## src/rtl/updown_counter_mod_if.sv

```systemverilog
// rtl/updown_counter_mod_if.sv - control and count signal bundle for updown_counter_mod
interface updown_counter_mod_if #(
  parameter int WIDTH = 8
);
  logic             test;
  logic             en;
  logic             ud;
  logic             clr;
  logic             load;
  logic [WIDTH-1:0] load_val;
  logic             ovf_clr;
  logic [WIDTH-1:0] cnt;
  logic             tc;
  logic             ovf;

  modport master (
    output test, en, ud, clr, load, load_val, ovf_clr,
    input  cnt, tc, ovf
  );

  modport slave (
    input  test, en, ud, clr, load, load_val, ovf_clr,
    output cnt, tc, ovf
  );
endinterface

```

## src/rtl/updown_counter_mod.sv

```systemverilog
// rtl/updown_counter_mod.sv - up/down counter with modulus, prescaler, load/clear, wrap or saturate
module updown_counter_mod #(
  parameter int WIDTH    = 8,
  parameter int MAX_VAL  = 2**WIDTH-1,
  parameter int PRESCALE = 1,
  parameter bit SATURATE = 1'b0
) (
  input logic              clk,
  input logic              rst,
  updown_counter_mod_if.slave bus
);
  localparam int PW = (PRESCALE > 1) ? $clog2(PRESCALE) : 1;
  localparam logic [WIDTH-1:0] MAXV     = WIDTH'(MAX_VAL);
  localparam logic [PW-1:0]    PRE_LAST = PW'(PRESCALE-1);

  logic [WIDTH-1:0] cnt_q;
  logic             tc_q;
  logic             ovf_q;
  logic [PW-1:0]    pre;

  logic [PW-1:0]    pre_nxt;
  logic             tick;
  logic [WIDTH-1:0] eff;
  logic             at_bound;
  logic [WIDTH-1:0] cnt_step;
  logic [WIDTH-1:0] load_clamped;
  logic             bound_ev;

  // An out-of-range count behaves as if it sat at the top of the range.
  assign eff          = (cnt_q > MAXV) ? MAXV : cnt_q;
  assign load_clamped = (bus.load_val > MAXV) ? MAXV : bus.load_val;

  always_comb begin
    tick    = 1'b0;
    pre_nxt = pre;
    if (PRESCALE == 1 || bus.test) begin
      tick    = bus.en;
      pre_nxt = '0;
    end else if (bus.en) begin
      if (pre == PRE_LAST) begin
        tick    = 1'b1;
        pre_nxt = '0;
      end else begin
        pre_nxt = pre + 1'b1;
      end
    end
  end

  assign at_bound = tick && (bus.ud ? (eff == MAXV) : (eff == '0));
  assign bound_ev = at_bound && !bus.clr && !bus.load;

  always_comb begin
    cnt_step = cnt_q;
    if (at_bound) begin
      cnt_step = SATURATE ? eff : (bus.ud ? '0 : MAXV);
    end else if (tick) begin
      cnt_step = bus.ud ? (eff + 1'b1) : (eff - 1'b1);
    end
  end

  always_ff @(posedge clk or posedge rst) begin
    if (rst) begin
      cnt_q <= '0;
      tc_q  <= 1'b0;
      ovf_q <= 1'b0;
      pre   <= '0;
    end else begin
      if (bus.clr) begin
        cnt_q <= '0;
        pre   <= '0;
        tc_q  <= 1'b0;
      end else if (bus.load) begin
        cnt_q <= load_clamped;
        pre   <= '0;
        tc_q  <= 1'b0;
      end else begin
        cnt_q <= cnt_step;
        pre   <= pre_nxt;
        tc_q  <= at_bound;
      end
      // A boundary event on the same edge outranks the clear request.
      if (bound_ev) begin
        ovf_q <= 1'b1;
      end else if (bus.ovf_clr) begin
        ovf_q <= 1'b0;
      end
    end
  end

  assign bus.cnt = cnt_q;
  assign bus.tc  = tc_q;
  assign bus.ovf = ovf_q;
endmodule

```

## src/flat_wrapper.sv

```systemverilog
// flat-port wrapper written by rule: the top's interface ports become plain ports
module updown_counter_mod_flat 
#(
  parameter int WIDTH    = 8,
  parameter int MAX_VAL  = 2**WIDTH-1,
  parameter int PRESCALE = 1,
  parameter bit SATURATE = 1'b0
)
  (clk, rst, bus_test, bus_en, bus_ud, bus_clr, bus_load, bus_load_val, bus_ovf_clr, bus_cnt, bus_tc, bus_ovf);
  updown_counter_mod_if #(.WIDTH(WIDTH)) bus_i ();
  input logic clk;
  input logic rst;
  input wire logic [$bits(bus_i.test)-1:0] bus_test;
  input wire logic [$bits(bus_i.en)-1:0] bus_en;
  input wire logic [$bits(bus_i.ud)-1:0] bus_ud;
  input wire logic [$bits(bus_i.clr)-1:0] bus_clr;
  input wire logic [$bits(bus_i.load)-1:0] bus_load;
  input wire logic [$bits(bus_i.load_val)-1:0] bus_load_val;
  input wire logic [$bits(bus_i.ovf_clr)-1:0] bus_ovf_clr;
  output wire logic [$bits(bus_i.cnt)-1:0] bus_cnt;
  output wire logic [$bits(bus_i.tc)-1:0] bus_tc;
  output wire logic [$bits(bus_i.ovf)-1:0] bus_ovf;
  assign bus_i.test = bus_test;
  assign bus_i.en = bus_en;
  assign bus_i.ud = bus_ud;
  assign bus_i.clr = bus_clr;
  assign bus_i.load = bus_load;
  assign bus_i.load_val = bus_load_val;
  assign bus_i.ovf_clr = bus_ovf_clr;
  assign bus_cnt = bus_i.cnt;
  assign bus_tc = bus_i.tc;
  assign bus_ovf = bus_i.ovf;
  updown_counter_mod #(.WIDTH(WIDTH), .MAX_VAL(MAX_VAL), .PRESCALE(PRESCALE), .SATURATE(SATURATE)) u_core (.clk(clk), .rst(rst), .bus(bus_i));
endmodule
```

## config.mk

```make
export PLATFORM = ihp-sg13g2
export DESIGN_NAME = updown_counter_mod_flat
export DESIGN_NICKNAME = d
export VERILOG_FILES = /design/src/rtl/updown_counter_mod_if.sv /design/src/rtl/updown_counter_mod.sv /design/src/flat_wrapper.sv
export SDC_FILE = /design/constraint.sdc
export NUM_CORES = 1
export LEC_CHECK = 0
export ABC_CLOCK_PERIOD_IN_PS = 2500
export BUFFER_PORTS_ARGS = -buffer_cell sg13g2_buf_2
export CELL_PAD_IN_SITES_DETAIL_PLACEMENT = 0
export CELL_PAD_IN_SITES_GLOBAL_PLACEMENT = 1
export CORE_AREA = 24 24 87 90
export DETAILED_ROUTE_END_ITERATION = 8
export DIE_AREA = 0 0 111 114
export PLACE_DENSITY = 0.67
export SYNTH_ARGS = -nofsm -noshare
export SYNTH_HDL_FRONTEND = slang
export SYNTH_SLANG_ARGS = --single-unit
```

## constraint.sdc

```tcl
create_clock -name clk -period 2.5 [get_ports clk]
set_input_delay 0.5 -clock clk [delete_from_list [all_inputs] [get_ports clk]]
set_output_delay 0.5 -clock clk [all_outputs]
set_load 0.01 [all_outputs]
```

---- Word level (Yosys, flattened, before mapping) ----
Index checks and enable logic that the tools add are counted.
operators by class
  eq/ne operators ......................... 1
  multiplexer cells ....................... 11
  reduce and logical (&&, ||, !) cells .... 8
  add/subtract/negate cells ............... 2
operators by type and width
  kind                                                                count
  8-bit two-way mux                                                   6
  8-bit by 1-bit adder with 8-bit output, second input constant       1
  8-bit equality test, second input constant                          1
  8-bit zero test                                                     1
  8-bit by 1-bit subtractor with 8-bit output, second input constant  1
  1-bit two-way mux                                                   5
  4-bit nonzero test                                                  1
  1-bit logical AND                                                   3
  1-bit zero test                                                     2
  2-bit nonzero test                                                  1
word-level totals
  input port bits ......................... 16
  logic and storage cells ................. 25
  output and inout port bits .............. 10
  register bits after elaboration ......... 10

---- Logic depth before layout (Yosys ltp) ----
Gate-level depths: netlist of the first run.
  depth in word-level cells ............... 6
  mapped depth ............................ 5
  mapped depth without buffers ............ 4

---- Worst setup path after synthesis of the first run ----
No wires, ideal clock.
  kind .................................... input to register
  from .................................... input bus_ud
  to ...................................... register u_core.cnt_q[5] (netlist: u_core.bus.cnt[5])
  data arrival time ....................... 1.026 ns
  required time ........................... 2.382 ns
  setup slack ............................. 1.357 ns
  cell stages on the path ................. 4
  library setup time ...................... 0.118 ns
  path through ............................ and4_2 -> a22oi_1 -> or4_1 -> and4_1
on the way
  word-level cells in the longest chain between the ends .. 5
ends and longest elaborated chain
  what                                                    line                                                text
  start: declaration                                      flat_wrapper.sv:15                                  input wire logic [$bits(bus_i.ud)-1:0] bus_ud;
  8-bit two-way mux or 1-bit two-way mux (tied branches)  updown_counter_mod.sv:57, updown_counter_mod.sv:49
  8-bit two-way mux or 1-bit logical AND (tied branches)  updown_counter_mod.sv:56, updown_counter_mod.sv:49
  8-bit two-way mux                                       updown_counter_mod.sv:54                            if (at_bound) begin
  8-bit two-way mux                                       updown_counter_mod.sv:72                            end else if (bus.load) begin
  8-bit two-way mux                                       updown_counter_mod.sv:68                            if (bus.clr) begin
  end signal: assignment                                  updown_counter_mod.sv:73                            cnt_q <= load_clamped;
  end signal: assignment                                  updown_counter_mod.sv:77                            cnt_q <= cnt_step;
  end: declaration                                        updown_counter_mod.sv:16                            logic [WIDTH-1:0] cnt_q;
Parallel ways exist; a longest one is shown, timed or not. The select of a mux whose other input is x is not followed.
A chain may end at the register's enable or synchronous reset.

---- Final worst setup path of the first run ----
Ends and elaborated chain as after synthesis.

==> results of run 1 <==
through the flow:
step	total power (uW)	instance area (um2)	std cells
finish	356	1520	114
global route	375	1520	114
CTS	360	1520	114
detailed placement	304	1490	111
global placement	302	1490	111
floorplan	277	1270	84
cells in the mapped netlist, drive strengths merged:
library cell  instances  share of area, %
dfrbpq               10                39
nand2                 7               4.0
nor2                  7               4.0
a21oi                 6               4.3
nand2b                6               4.3
nand3                 6               4.3
a22oi                 5               4.3
and4                  5               5.9
inv                   5               2.1
nor4                  5               6.9
o21ai                 4               2.9
buf                   3               3.1
or4                   3               3.4
and2                  2               1.4
xnor2                 2               2.3
and3                  1               1.0
mux2                  1               1.6
nand3b                1               1.0
nand4                 1              0.86
nor2b                 1              0.72
or2                   1              0.72
or3                   1               1.1
xor2                  1               1.1
critical path, cell delays in order:
cell,delay [ns]
sg13g2_buf_2,0.09
sg13g2_and4_2,0.24
sg13g2_a22oi_1,0.12
sg13g2_o21ai_1,0.11
sg13g2_and4_1,0.16
metal layers:
metal	wire (um)	vias to the layer above	share of wire, %	GRT usage [%]
Metal5	0	-	0	0
Metal4	61	0	2.0	0
Metal3	1360	12	45	5.60
Metal2	1630	297	53	9.72
Metal1	-	377	-	-
how the worst max path moves through the flow:
stage	start	to	slack (ns)
global route	bus_ud	u_core.bus.cnt[5]	1.24
floorplan	bus_ud	u_core.bus.cnt[5]	1.36
detailed placement	bus_ud	u_core.bus.cnt[5]	1.16
CTS	u_core.bus.cnt[0]	bus_cnt[0]	1.32
global placement	bus_ud	u_core.bus.cnt[5]	1.19
finish	bus_ud	u_core.bus.cnt[5]	1.32
report_power, final:
group,internal (uW),total (uW),switching [uW]
logic,29.9,61.5,31.6
clock network,23.9,56.7,32.7
registers,228,238,10.0
sequential cells by signal, indices dropped and copies added, names as in the netlist:
name            count
u_core.bus.ovf      1
u_core.bus.cnt      8
u_core.bus.tc       1
kinds of logic (layout without fill, tap and decap cells):
family	after synthesis	after routing	synth area share, %
XOR/XNOR	3	3	3.43
AND/OR/NAND/NOR	47	47	39.6
buffers and inverters	8	38	5.29
multiplexers	1	1	1.57
flip-flops	10	10	38.6
AO/OA/AOI/OAI	15	15	11.4
layout make-up:
| type | count | area (um2) | area share, % |
|---|---|---|---|
| Inverter | 5 | 27.2 | 1.79 |
| Multi-Input combinational cell | 66 | 711 | 46.9 |
| Timing Repair Buffer | 30 | 261 | 17.2 |
| Sequential cell | 10 | 490 | 32.3 |
| Clock buffer | 3 | 27.2 | 1.79 |
==> results.txt, run 1 <==
----------------------------------------------------
[STA]
  Setup TNS ... 0 ns
  Number of max-fanout violations in the final report ... 0
  Min cycle time layout ... 1.18 ns
  Transition at the pin with the smallest max-transition slack ... 0.197 ns
  Final-report max-slew violation count ... 0
  Highest achievable clock rate ... 850 MHz
  Relative slew margins ... 92.1%
  Fin worst setup slack ... 1.32 ns
  Fraction of the cycle the final worst path needs ... 47.0%
  RSZ-0062 raised after global routing ... no
  Post-Route Skew ... 0.00607 ns
  Hold slack final ... 0.302 ns
  Setup-violating endpoint count in the final report ... 0
  Total count of hold-check failures in the final report ... 0

[Drt]
  Via-per-instance ratio ... 6.02
  Number of vias in the routed layout ... 686
  Detailed Routing Iterations Pass 1 ... 4
  Antenna Nets Post-Route ... 0
  Total wire length after detailed routing ... 3060 um
  Routed WL per cell ... 26.8 um
  Iteration-0 DRC Markers ... 73
  Drc violations ... 0

[Hold path]
  Kind of path behind the tightest hold check ... flip-flop to flip-flop
  Hold Path Cell Cnt ... 2
  Hold Crit Start ... u_core.bus.ovf
  Hold Path End ... u_core.bus.ovf

[Placement]
  Routability Congestion ... 0.499
  Count of input and output buffers ... 24
  Worst slack, placed ... 1.16 ns
  DP HPWL ... 2520 um

[GRT]
  Wire length of the first global-routing pass ... 5050 um
  Vias in the first global route ... 757
  Largest net degree at the start of global routing ... 9
  Number of antenna violations at the first check in global routing ... 0
  Residual overflow from global routing ... 0
  Total GRT Usage ... 3.69%

[Worst setup path]
  Endpoint type of the worst setup path ... flip-flop
  Worst r2r src ... u_core.bus.cnt[2]
  Worst reg2reg path endpoint ... u_core.bus.cnt[5]
  Arrival time of data at the critical path endpoint ... 1.22 ns
  Setup slack on the worst flop-to-flop path ... 1.47 ns
  Critical-path maximum fanout ... 7
  Register-to-Register Path Depth ... 4
  CP Class ... input port to flip-flop
  Required time worst endpoint ... 2.55 ns
  Element type at the critical path start ... input port

[Die]
  Area of the die ... 12700 um2
  Count of standard-cell rows ... 16
  Starting density of the core ... 33.3%
  Core area ... 3800 um2
  Number of well taps ... 0
  Die Height ... 114 um
  Chip Width ... 111 um
  # IOs ... 26

[Finish]
  Fraction of final layout cells sized beyond drive strength 1 ... 28.9%
  Leading cell types in the layout, fill and taps excluded ... sg13g2_buf_2, sg13g2_dfrbpq_1, sg13g2_nor2_1, sg13g2_nand2_1
  Fillers ... 256
  Count of nets after finishing ... 132
  Area grow syn2layout ... 19.6%
  Final core utilization ... 39.9%
  Most frequent standard cell in the layout excluding fill and tap cells ... sg13g2_buf_2
  Antenna diodes ... 0

[Power]
  Worst IR drop on VDD ... 0.985 mV
  Pwr/cell area ... 235 nW/um2
  Leakage component of the power ... 0.147 uW

[Synthesis]
  Sequential cell area fraction in the yosys report ... 38.6%
  Post-synth cell types ... 27
  Post-Syn Instances ... 84
  Post-synthesis cell area ... 1270 um2
  Yosys Warn Count ... 1
  Register bit count reported by yosys ... 10
  Nets in the synthesized netlist ... 100
  Syn Area/Cell ... 15.1 um2

[Clock network]
  Buffer cell driving the clock tree root ... sg13g2_buf_2
  Number of buffers added for setup after CTS ... 0
  Maximum root-to-sink buffer count ... 2
  Cells resized by post-CTS repair ... 0
  Clock edge transition at the registers on the reported setup and hold paths ... 0.06 ns
  Hold buffer count at CTS ... 0
  H-tree depth ... 1
  Clock tree sinks ... 10
  Latest clock arrival within the worst-skew pair ... 0.16 ns
  CTS buffer count ... 3
  TritonCTS clock tree ... done

[Outcome]
  Run status ... complete, no violations

[Job]
  Number of violations of the max-capacitance limit ... 0

----------------------------------------------------
(Power assumes the default switching activity.)
==> inputs of run 2 (changes only) <==
--- a/config.mk
+++ b/config.mk
@@ -5,14 +5,14 @@
 export SDC_FILE = /design/constraint.sdc
 export NUM_CORES = 1
 export LEC_CHECK = 0
-export ABC_CLOCK_PERIOD_IN_PS = 2500
+export ABC_CLOCK_PERIOD_IN_PS = 1000
 export BUFFER_PORTS_ARGS = -buffer_cell sg13g2_buf_2
 export CELL_PAD_IN_SITES_DETAIL_PLACEMENT = 0
 export CELL_PAD_IN_SITES_GLOBAL_PLACEMENT = 1
 export CORE_AREA = 24 24 87 90
 export DETAILED_ROUTE_END_ITERATION = 8
 export DIE_AREA = 0 0 111 114
-export PLACE_DENSITY = 0.67
+export PLACE_DENSITY = 0.7
 export SYNTH_ARGS = -nofsm -noshare
 export SYNTH_HDL_FRONTEND = slang
 export SYNTH_SLANG_ARGS = --single-unit
==> constraint.sdc (replaced) <==
create_clock -name clk -period 1 [get_ports clk]
set_input_delay 0.2 -clock clk [delete_from_list [all_inputs] [get_ports clk]]
set_output_delay 0.2 -clock clk [all_outputs]
set_load 0.01 [all_outputs]
==> run 2 against run 1 <==
  * Via count grew 5.0%
  * Setup slack worse by 1.2 ns
  * Clock power rose to 2.6 times the previous value
  * Register-to-register slack lost 1.4 ns
  * Final area increased by 4.4%
  * Critical endpoint unchanged
  * Highest routed layer unchanged
==> results.txt, run 2 (same netlist as run 1, synthesis figures left out) <==
----------------------------------------------------
[Outcome]
  Run status ... complete, no violations

[Worst setup path]
  Timing startpoint of the critical path ... u_core.bus.cnt[0]
  Sequence of cells on the critical path ... and4_2 > a22oi_1 > o21ai_1 > and4_1
  Critical-path maximum fanout ... 5 (-2)
  Setup slack on the worst flop-to-flop path ... 0.08 ns (-1.39 ns)
  Element type at the critical path start ... flip-flop
  Critical-path top delay cell ... sg13g2_dfrbpq_2
  Worst path bufs/invs ... 0 (-1)
  Stage delay of the slowest cell on the critical path ... 0.22 ns (-0.02 ns)
  Register-to-Register Path Depth ... 4 (unchanged)
  Worst r2r src ... u_core.bus.cnt[0]
  CP Class ... flip-flop to flip-flop
  Worst reg2reg path endpoint ... u_core.bus.cnt[5]
  Arrival time of data at the critical path endpoint ... 0.97 ns (-0.25 ns)
  Endpoint type of the worst setup path ... flip-flop
  Crit-path leading delay family ... simple AND/OR/NAND/NOR gates
  Required time worst endpoint ... 1.05 ns (-1.50 ns)

[STA]
  Number of max-fanout violations in the final report ... 0 (unchanged)
  Final-report max-slew violation count ... 0 (unchanged)
  RSZ-0062 raised after global routing ... yes
  Setup-violating endpoint count in the final report ... 0 (unchanged)
  Fraction of the cycle the final worst path needs ... 92.4%
  Transition at the pin with the smallest max-transition slack ... 0.198 ns (+0.000757 ns)
  Min cycle time layout ... 0.924 ns
  Highest achievable clock rate ... 1080 MHz
  Post-Route Skew ... 0.00337 ns (-0.00270 ns)
  Relative slew margins ... 92.1% (about the same)
  Total count of hold-check failures in the final report ... 0 (unchanged)
  Fin worst setup slack ... 0.0758 ns (-1.25 ns)
  Setup TNS ... 0 ns (unchanged)

[Die]
  Chip Width ... 111 um (unchanged)
  Count of standard-cell rows ... 16 (unchanged)
  Number of well taps ... 0 (unchanged)
  Die Height ... 114 um (unchanged)
  Core area ... 3800 um2 (unchanged)
  Area of the die ... 12700 um2 (unchanged)
  # IOs ... 26 (unchanged)
  Starting density of the core ... 33.3% (unchanged)

[Clock network]
  Latest clock arrival within the worst-skew pair ... 0.16 ns (about the same)
  Cells resized by post-CTS repair ... 0 (unchanged)
  Number of buffers added for setup after CTS ... 0 (unchanged)
  Clock tree sinks ... 10 (unchanged)
  Clock edge transition at the registers on the reported setup and hold paths ... 0.06 ns (about the same)
  Maximum root-to-sink buffer count ... 2 (unchanged)
  Hold buffer count at CTS ... 0 (unchanged)
  TritonCTS clock tree ... done
  Buffer cell driving the clock tree root ... sg13g2_buf_2
  H-tree depth ... 1 (unchanged)
  CTS buffer count ... 3 (unchanged)

[Finish]
  Area taken by multi-input logic gates ... 717 um2 (+0.77%)
  Leading cell types in the layout, fill and taps excluded ... sg13g2_buf_2, sg13g2_buf_1, sg13g2_nor2_1, sg13g2_nand2_1
  Area grow syn2layout ... 24.9%
  Fillers ... 265 (+3.5%)
  Final instance area ... 1580 um2 (+4.4%)
  Flip-flop and latch area ... 497 um2 (+1.5%)
  Final core utilization ... 41.7% (+1.8 points)
  Antenna diodes ... 0 (unchanged)
  Most frequent standard cell in the layout excluding fill and tap cells ... sg13g2_buf_2
  Count of nets after finishing ... 138 (+4.5%)
  Flip-flop count of the largest register, all copies and words added ... 8 (unchanged)
  Fraction of final layout cells sized beyond drive strength 1 ... 34.2% (+5.2 points)

[GRT]
  Wire length of the first global-routing pass ... 4870 um (-3.4%)
  Largest net degree at the start of global routing ... 9 (unchanged)
  Total GRT Usage ... 3.61% (-0.082 points)
  Number of antenna violations at the first check in global routing ... 0 (unchanged)
  Vias in the first global route ... 734 (-3.0%)
  Residual overflow from global routing ... 0 (unchanged)

[Drt]
  Detailed Routing Iterations Pass 1 ... 4 (unchanged)
  Iteration-0 DRC Markers ... 62 (-15%)
  Antenna Nets Post-Route ... 0 (unchanged)
  Drc violations ... 0 (unchanged)
  Number of vias in the routed layout ... 720 (+5.0%)
  Routed WL per cell ... 26.2 um (-2.2%)
  Via-per-instance ratio ... 6.00 (-0.29%)
  Total wire length after detailed routing ... 3150 um (+2.9%)

[Power]
  Pwr/cell area ... 574 nW/um2 (+140%)
  Worst IR drop on VDD ... 2.11 mV (+110%)
  Total chip power ... 909 uW (+160%)
  Leakage component of the power ... 0.141 uW (-3.9%)

[Placement]
  Count of input and output buffers ... 24 (unchanged)
  DP HPWL ... 2620 um (+4.0%)
  Area after detailed placement ... 1540 um2 (+3.5%)
  Routability Congestion ... 0.511 (+2.4%)
  Worst slack, placed ... 0.0218 ns (-1.14 ns)

[Hold path]
  Hold Path End ... u_core.bus.cnt[0]
  Hold Path Cell Cnt ... 3 (+1)
  Hold Crit Start ... bus_load_val[0]
  Kind of path behind the tightest hold check ... input port to flip-flop

[Job]
  Number of violations of the max-capacitance limit ... 0 (unchanged)

----------------------------------------------------
-- run 2: layout make-up --
class                      count  share of cell area [%]
sequential                    10                    31.4
inverter                       5                    1.72
timing repair buffer          36                    19.9
clock buffer                   3                    1.72
multi-input combinational     66                    45.2
-- run 2: power by group --
| group | total [uW] | switching, uW | internal [uW] |
|---|---|---|---|
| Combinational | 164 | 83.0 | 81.4 |
| Clock | 147 | 87.0 | 59.9 |
| Sequential | 597 | 24.6 | 573 |
-- run 2: tightest hold or removal path, cell delays in order --
cell	delay, ns
sg13g2_buf_2	0.06
sg13g2_nand2_1	0.03
sg13g2_a21oi_1	0.05
-- run 2: how the worst max path moves through the flow --
stage | cells past startpoint | end | slack [ns]
floorplan | 5 | u_core.bus.cnt[5] | 0.04
global placement | 5 | u_core.bus.cnt[5] | 0.04
detailed placement | 5 | u_core.bus.cnt[5] | 0.02
CTS | 4 | u_core.bus.cnt[4] | 0.05
global route | 4 | u_core.bus.cnt[5] | -0.0007
finish | 4 | u_core.bus.cnt[5] | 0.08
-- run 2: through the flow --
stage / hold WS [ns] / cells
final: 0.205 / 120
after global placement: 0.284 / 117
after global routing: 0.200 / 120
after detailed placement: 0.295 / 117
after floorplan: 0.253 / 84
after CTS: 0.204 / 120
-- run 2: metal layers --
metal   GRT usage, %  routed length [um]  up-vias
Metal2          9.45                1740      327
Metal5             0                   0        -
Metal4             0                  19        0
Metal1             -                   -      389
Metal3          5.51                1380        4
==> inputs of run 3 (changes only) <==
--- a/config.mk
+++ b/config.mk
@@ -7,11 +7,12 @@
 export LEC_CHECK = 0
 export ABC_CLOCK_PERIOD_IN_PS = 1000
 export BUFFER_PORTS_ARGS = -buffer_cell sg13g2_buf_2
+export CAP_MARGIN = 20
 export CELL_PAD_IN_SITES_DETAIL_PLACEMENT = 0
 export CELL_PAD_IN_SITES_GLOBAL_PLACEMENT = 1
-export CORE_AREA = 24 24 87 90
+export CORE_AREA = 20 20 83 86
 export DETAILED_ROUTE_END_ITERATION = 8
-export DIE_AREA = 0 0 111 114
+export DIE_AREA = 0 0 103 106
 export PLACE_DENSITY = 0.7
 export SYNTH_ARGS = -nofsm -noshare
 export SYNTH_HDL_FRONTEND = slang
==> run 3 against run 2 <==
  * Sequential share of layout area down 0.78 points
  * Critical path depth unchanged
  * First-iteration DRC count down 1.6%
  * Clock power barely moved
  * Combinational power grew 5%
  * Via count increased by 4.4%
  * Largest cell class unchanged
  * Hold slack about the same
  * Sequential cell count stayed put
  * Total power is 0.24% higher
  * Highest routed layer is now Metal5
  * Setup slack got worse by 0.011 ns
  * Register-to-register slack hardly changed
==> results.txt, run 3 (same netlist as run 1, synthesis figures left out) <==
----------------------------------------------------
[Finish]
  Leading cell types in the layout, fill and taps excluded ... sg13g2_buf_2, sg13g2_buf_1, sg13g2_nor2_1, sg13g2_nand2_1, sg13g2_dfrbpq_1
  Fraction of final layout cells sized beyond drive strength 1 ... 29.6% (-4.6 points)
  Count of nets after finishing ... 143 (+3.6%)
  Fillers ... 250 (-5.7%)
  Area grow syn2layout ... 27.6%
  Final instance area ... 1620 um2 (+2.2%)
  Flip-flop count of the largest register, all copies and words added ... 8 (unchanged)
  Most frequent standard cell in the layout excluding fill and tap cells ... sg13g2_buf_2
  Final core utilization ... 42.9% (+1.2 points)
  Antenna diodes ... 0 (unchanged)

[Placement]
  Routability Congestion ... 0.491 (-3.9%)
  Worst slack, placed ... -0.000522 ns (-0.0223 ns)
  DP HPWL ... 2480 um (-5.2%)
  Area after detailed placement ... 1560 um2 (+1.4%)
  Count of input and output buffers ... 24 (unchanged)

[Drt]
  Drc violations ... 0 (unchanged)
  Via-per-instance ratio ... 6.02 (+0.27%)
  Routed WL per cell ... 24.7 um (-5.6%)
  Total wire length after detailed routing ... 3090 um (-1.7%)
  Number of vias in the routed layout ... 752 (+4.4%)
  Detailed Routing Iterations Pass 1 ... 5 (+1)
  Iteration-0 DRC Markers ... 61 (-1.6%)
  Antenna Nets Post-Route ... 0 (unchanged)

[Power]
  Fraction of power consumed by combinational cells ... 19.0% (+0.9 points)
  Pwr/cell area ... 563 nW/um2 (-1.9%)
  Fraction of power spent switching nets ... 21.1% (-0.33 points)
  Internal power of the cells ... 719 uW (+0.66%)
  Net switching component of the power ... 192 uW (-1.3%)
  Clock share of power ... 15.8% (-0.4 points)
  Worst IR drop on VDD ... 2.38 mV (+13%)
  Flop pwr share ... 65.2% (-0.5 points)
  Leakage component of the power ... 0.139 uW (-1.5%)

[Die]
  Area of the die ... 10900 um2 (-14%)
  Chip Width ... 103 um (-7.2%)
  Number of well taps ... 0 (unchanged)
  Count of standard-cell rows ... 16 (unchanged)
  Core area ... 3770 um2 (-0.76%)
  # IOs ... 26 (unchanged)
  Die Height ... 106 um (-7.0%)
  Starting density of the core ... 33.6% (+0.26 points)

[Clock network]
  Latest clock arrival within the worst-skew pair ... 0.17 ns (about the same)
  Clock tree sinks ... 10 (unchanged)
  Buffer cell driving the clock tree root ... sg13g2_buf_2
  H-tree depth ... 1 (unchanged)
  Maximum root-to-sink buffer count ... 2 (unchanged)
  Clock edge transition at the registers on the reported setup and hold paths ... 0.06 ns (about the same)
  Hold buffer count at CTS ... 0 (unchanged)
  TritonCTS clock tree ... done
  CTS buffer count ... 3 (unchanged)

[Worst setup path]
  Arrival time of data at the critical path endpoint ... 0.99 ns (+0.02 ns)
  Worst r2r src ... u_core.bus.cnt[1]
  Worst reg2reg path endpoint ... u_core.bus.cnt[5]
  Register-to-Register Path Depth ... 4 (unchanged)
  Endpoint type of the worst setup path ... flip-flop
  Critical-path maximum fanout ... 6 (+1)
  Element type at the critical path start ... flip-flop
  Setup slack on the worst flop-to-flop path ... 0.06 ns (about the same)
  CP Class ... flip-flop to flip-flop
  Required time worst endpoint ... 1.05 ns (about the same)

[GRT]
  Wire length of the first global-routing pass ... 4640 um (-4.9%)
  Metal4 usage in global routing ... 0% (unchanged)
  Largest net degree at the start of global routing ... 9 (unchanged)
  Number of antenna violations at the first check in global routing ... 0 (unchanged)
  GR Util Metal2 ... 10.6% (+1.1 points)
  Vias in the first global route ... 741 (+0.95%)
  GR peak layer ... Metal2
  Total GRT Usage ... 4.05% (+0.44 points)
  Residual overflow from global routing ... 0 (unchanged)
  GRT Metal3 Usage ... 6.25% (+0.74 points)

[STA]
  Setup-violating endpoint count in the final report ... 0 (unchanged)
  Setup TNS ... 0 ns (unchanged)
  Total count of hold-check failures in the final report ... 0 (unchanged)
  Highest achievable clock rate ... 1070 MHz (-1.2%)
  Fin worst setup slack ... 0.0647 ns (-0.0112 ns)
  Relative slew margins ... 92.4% (+0.32 points)
  Fraction of the cycle the final worst path needs ... 93.5% (+1.1 points)
  Post-Route Skew ... 0.0104 ns (+0.00701 ns)
  Final-report max-slew violation count ... 0 (unchanged)
  Hold slack final ... 0.205 ns (-0.000254 ns)
  Min cycle time layout ... 0.935 ns (+0.0112 ns)
  Transition at the pin with the smallest max-transition slack ... 0.190 ns (-0.00803 ns)
  Number of max-fanout violations in the final report ... 0 (unchanged)

[Hold path]
  Hold Crit Start ... bus_load_val[0]
  Hold Path End ... u_core.bus.cnt[0]
  Kind of path behind the tightest hold check ... input port to flip-flop
  Hold Path Cell Cnt ... 3 (unchanged)

[Outcome]
  Run status ... complete, no violations

[Job]
  Number of violations of the max-capacitance limit ... 0 (unchanged)

----------------------------------------------------
## run 3: per-stage QoR
stage | std cells | power, uW
2_1_floorplan | 84 | 692
3_3_place_gp | 119 | 767
3_5_place_dp | 119 | 770
4_1_cts | 122 | 909
5_1_grt | 125 | 953
6_report | 125 | 911
## run 3: per-layer routing
metal | wire, um | share of wire [%]
Metal3 | 1370 | 44
Metal2 | 1680 | 54
Metal5 | 2 | 0.065
Metal4 | 37 | 1.2
## run 3: how the worst max path moves through the flow
stage                      startpoint           endpoint  slack [ns]  cells after the start
detailed placement             bus_ud  u_core.bus.cnt[5]     -0.0005                      5
finish              u_core.bus.cnt[1]  u_core.bus.cnt[5]        0.06                      4
global route        u_core.bus.cnt[0]  u_core.bus.cnt[5]      -0.005                      4
floorplan           u_core.bus.cnt[0]  u_core.bus.cnt[5]        0.04                      5
global placement               bus_ud  u_core.bus.cnt[5]        0.03                      5
CTS                 u_core.bus.cnt[0]  u_core.bus.cnt[5]       0.005                      4
## run 3: cell type report
type                    instances  area [um2]  area share, %
repair buffers                 41         357           22.1
inverters                       5        27.2           1.68
clock buffers                   3        27.2           1.68
flip-flops and latches         10         495           30.6
multi-input cells              66         711           43.9
## run 3: worst max-delay path, stage by stage, from the launching register on
cell             delay, ns
sg13g2_dfrbpq_2       0.23
sg13g2_and4_2         0.23
sg13g2_a22oi_1        0.10
sg13g2_o21ai_1        0.12
sg13g2_and4_1         0.16
## run 3: power groups by stage
| stage | Sequential [uW] | Combinational, uW | Clock (uW) |
|---|---|---|---|
| global placement | 600 | 167 | 0 |
| detailed placement | 601 | 169 | 0 |
| global route | 595 | 191 | 167 |
| CTS | 592 | 170 | 148 |
| finish | 594 | 173 | 144 |
| floorplan | 603 | 89.0 | 0 |
## run 3: what timing repair did
item,CTS,global route
setup buffers,0,3
setup endpoints to repair,0,5
resized for setup,0,3
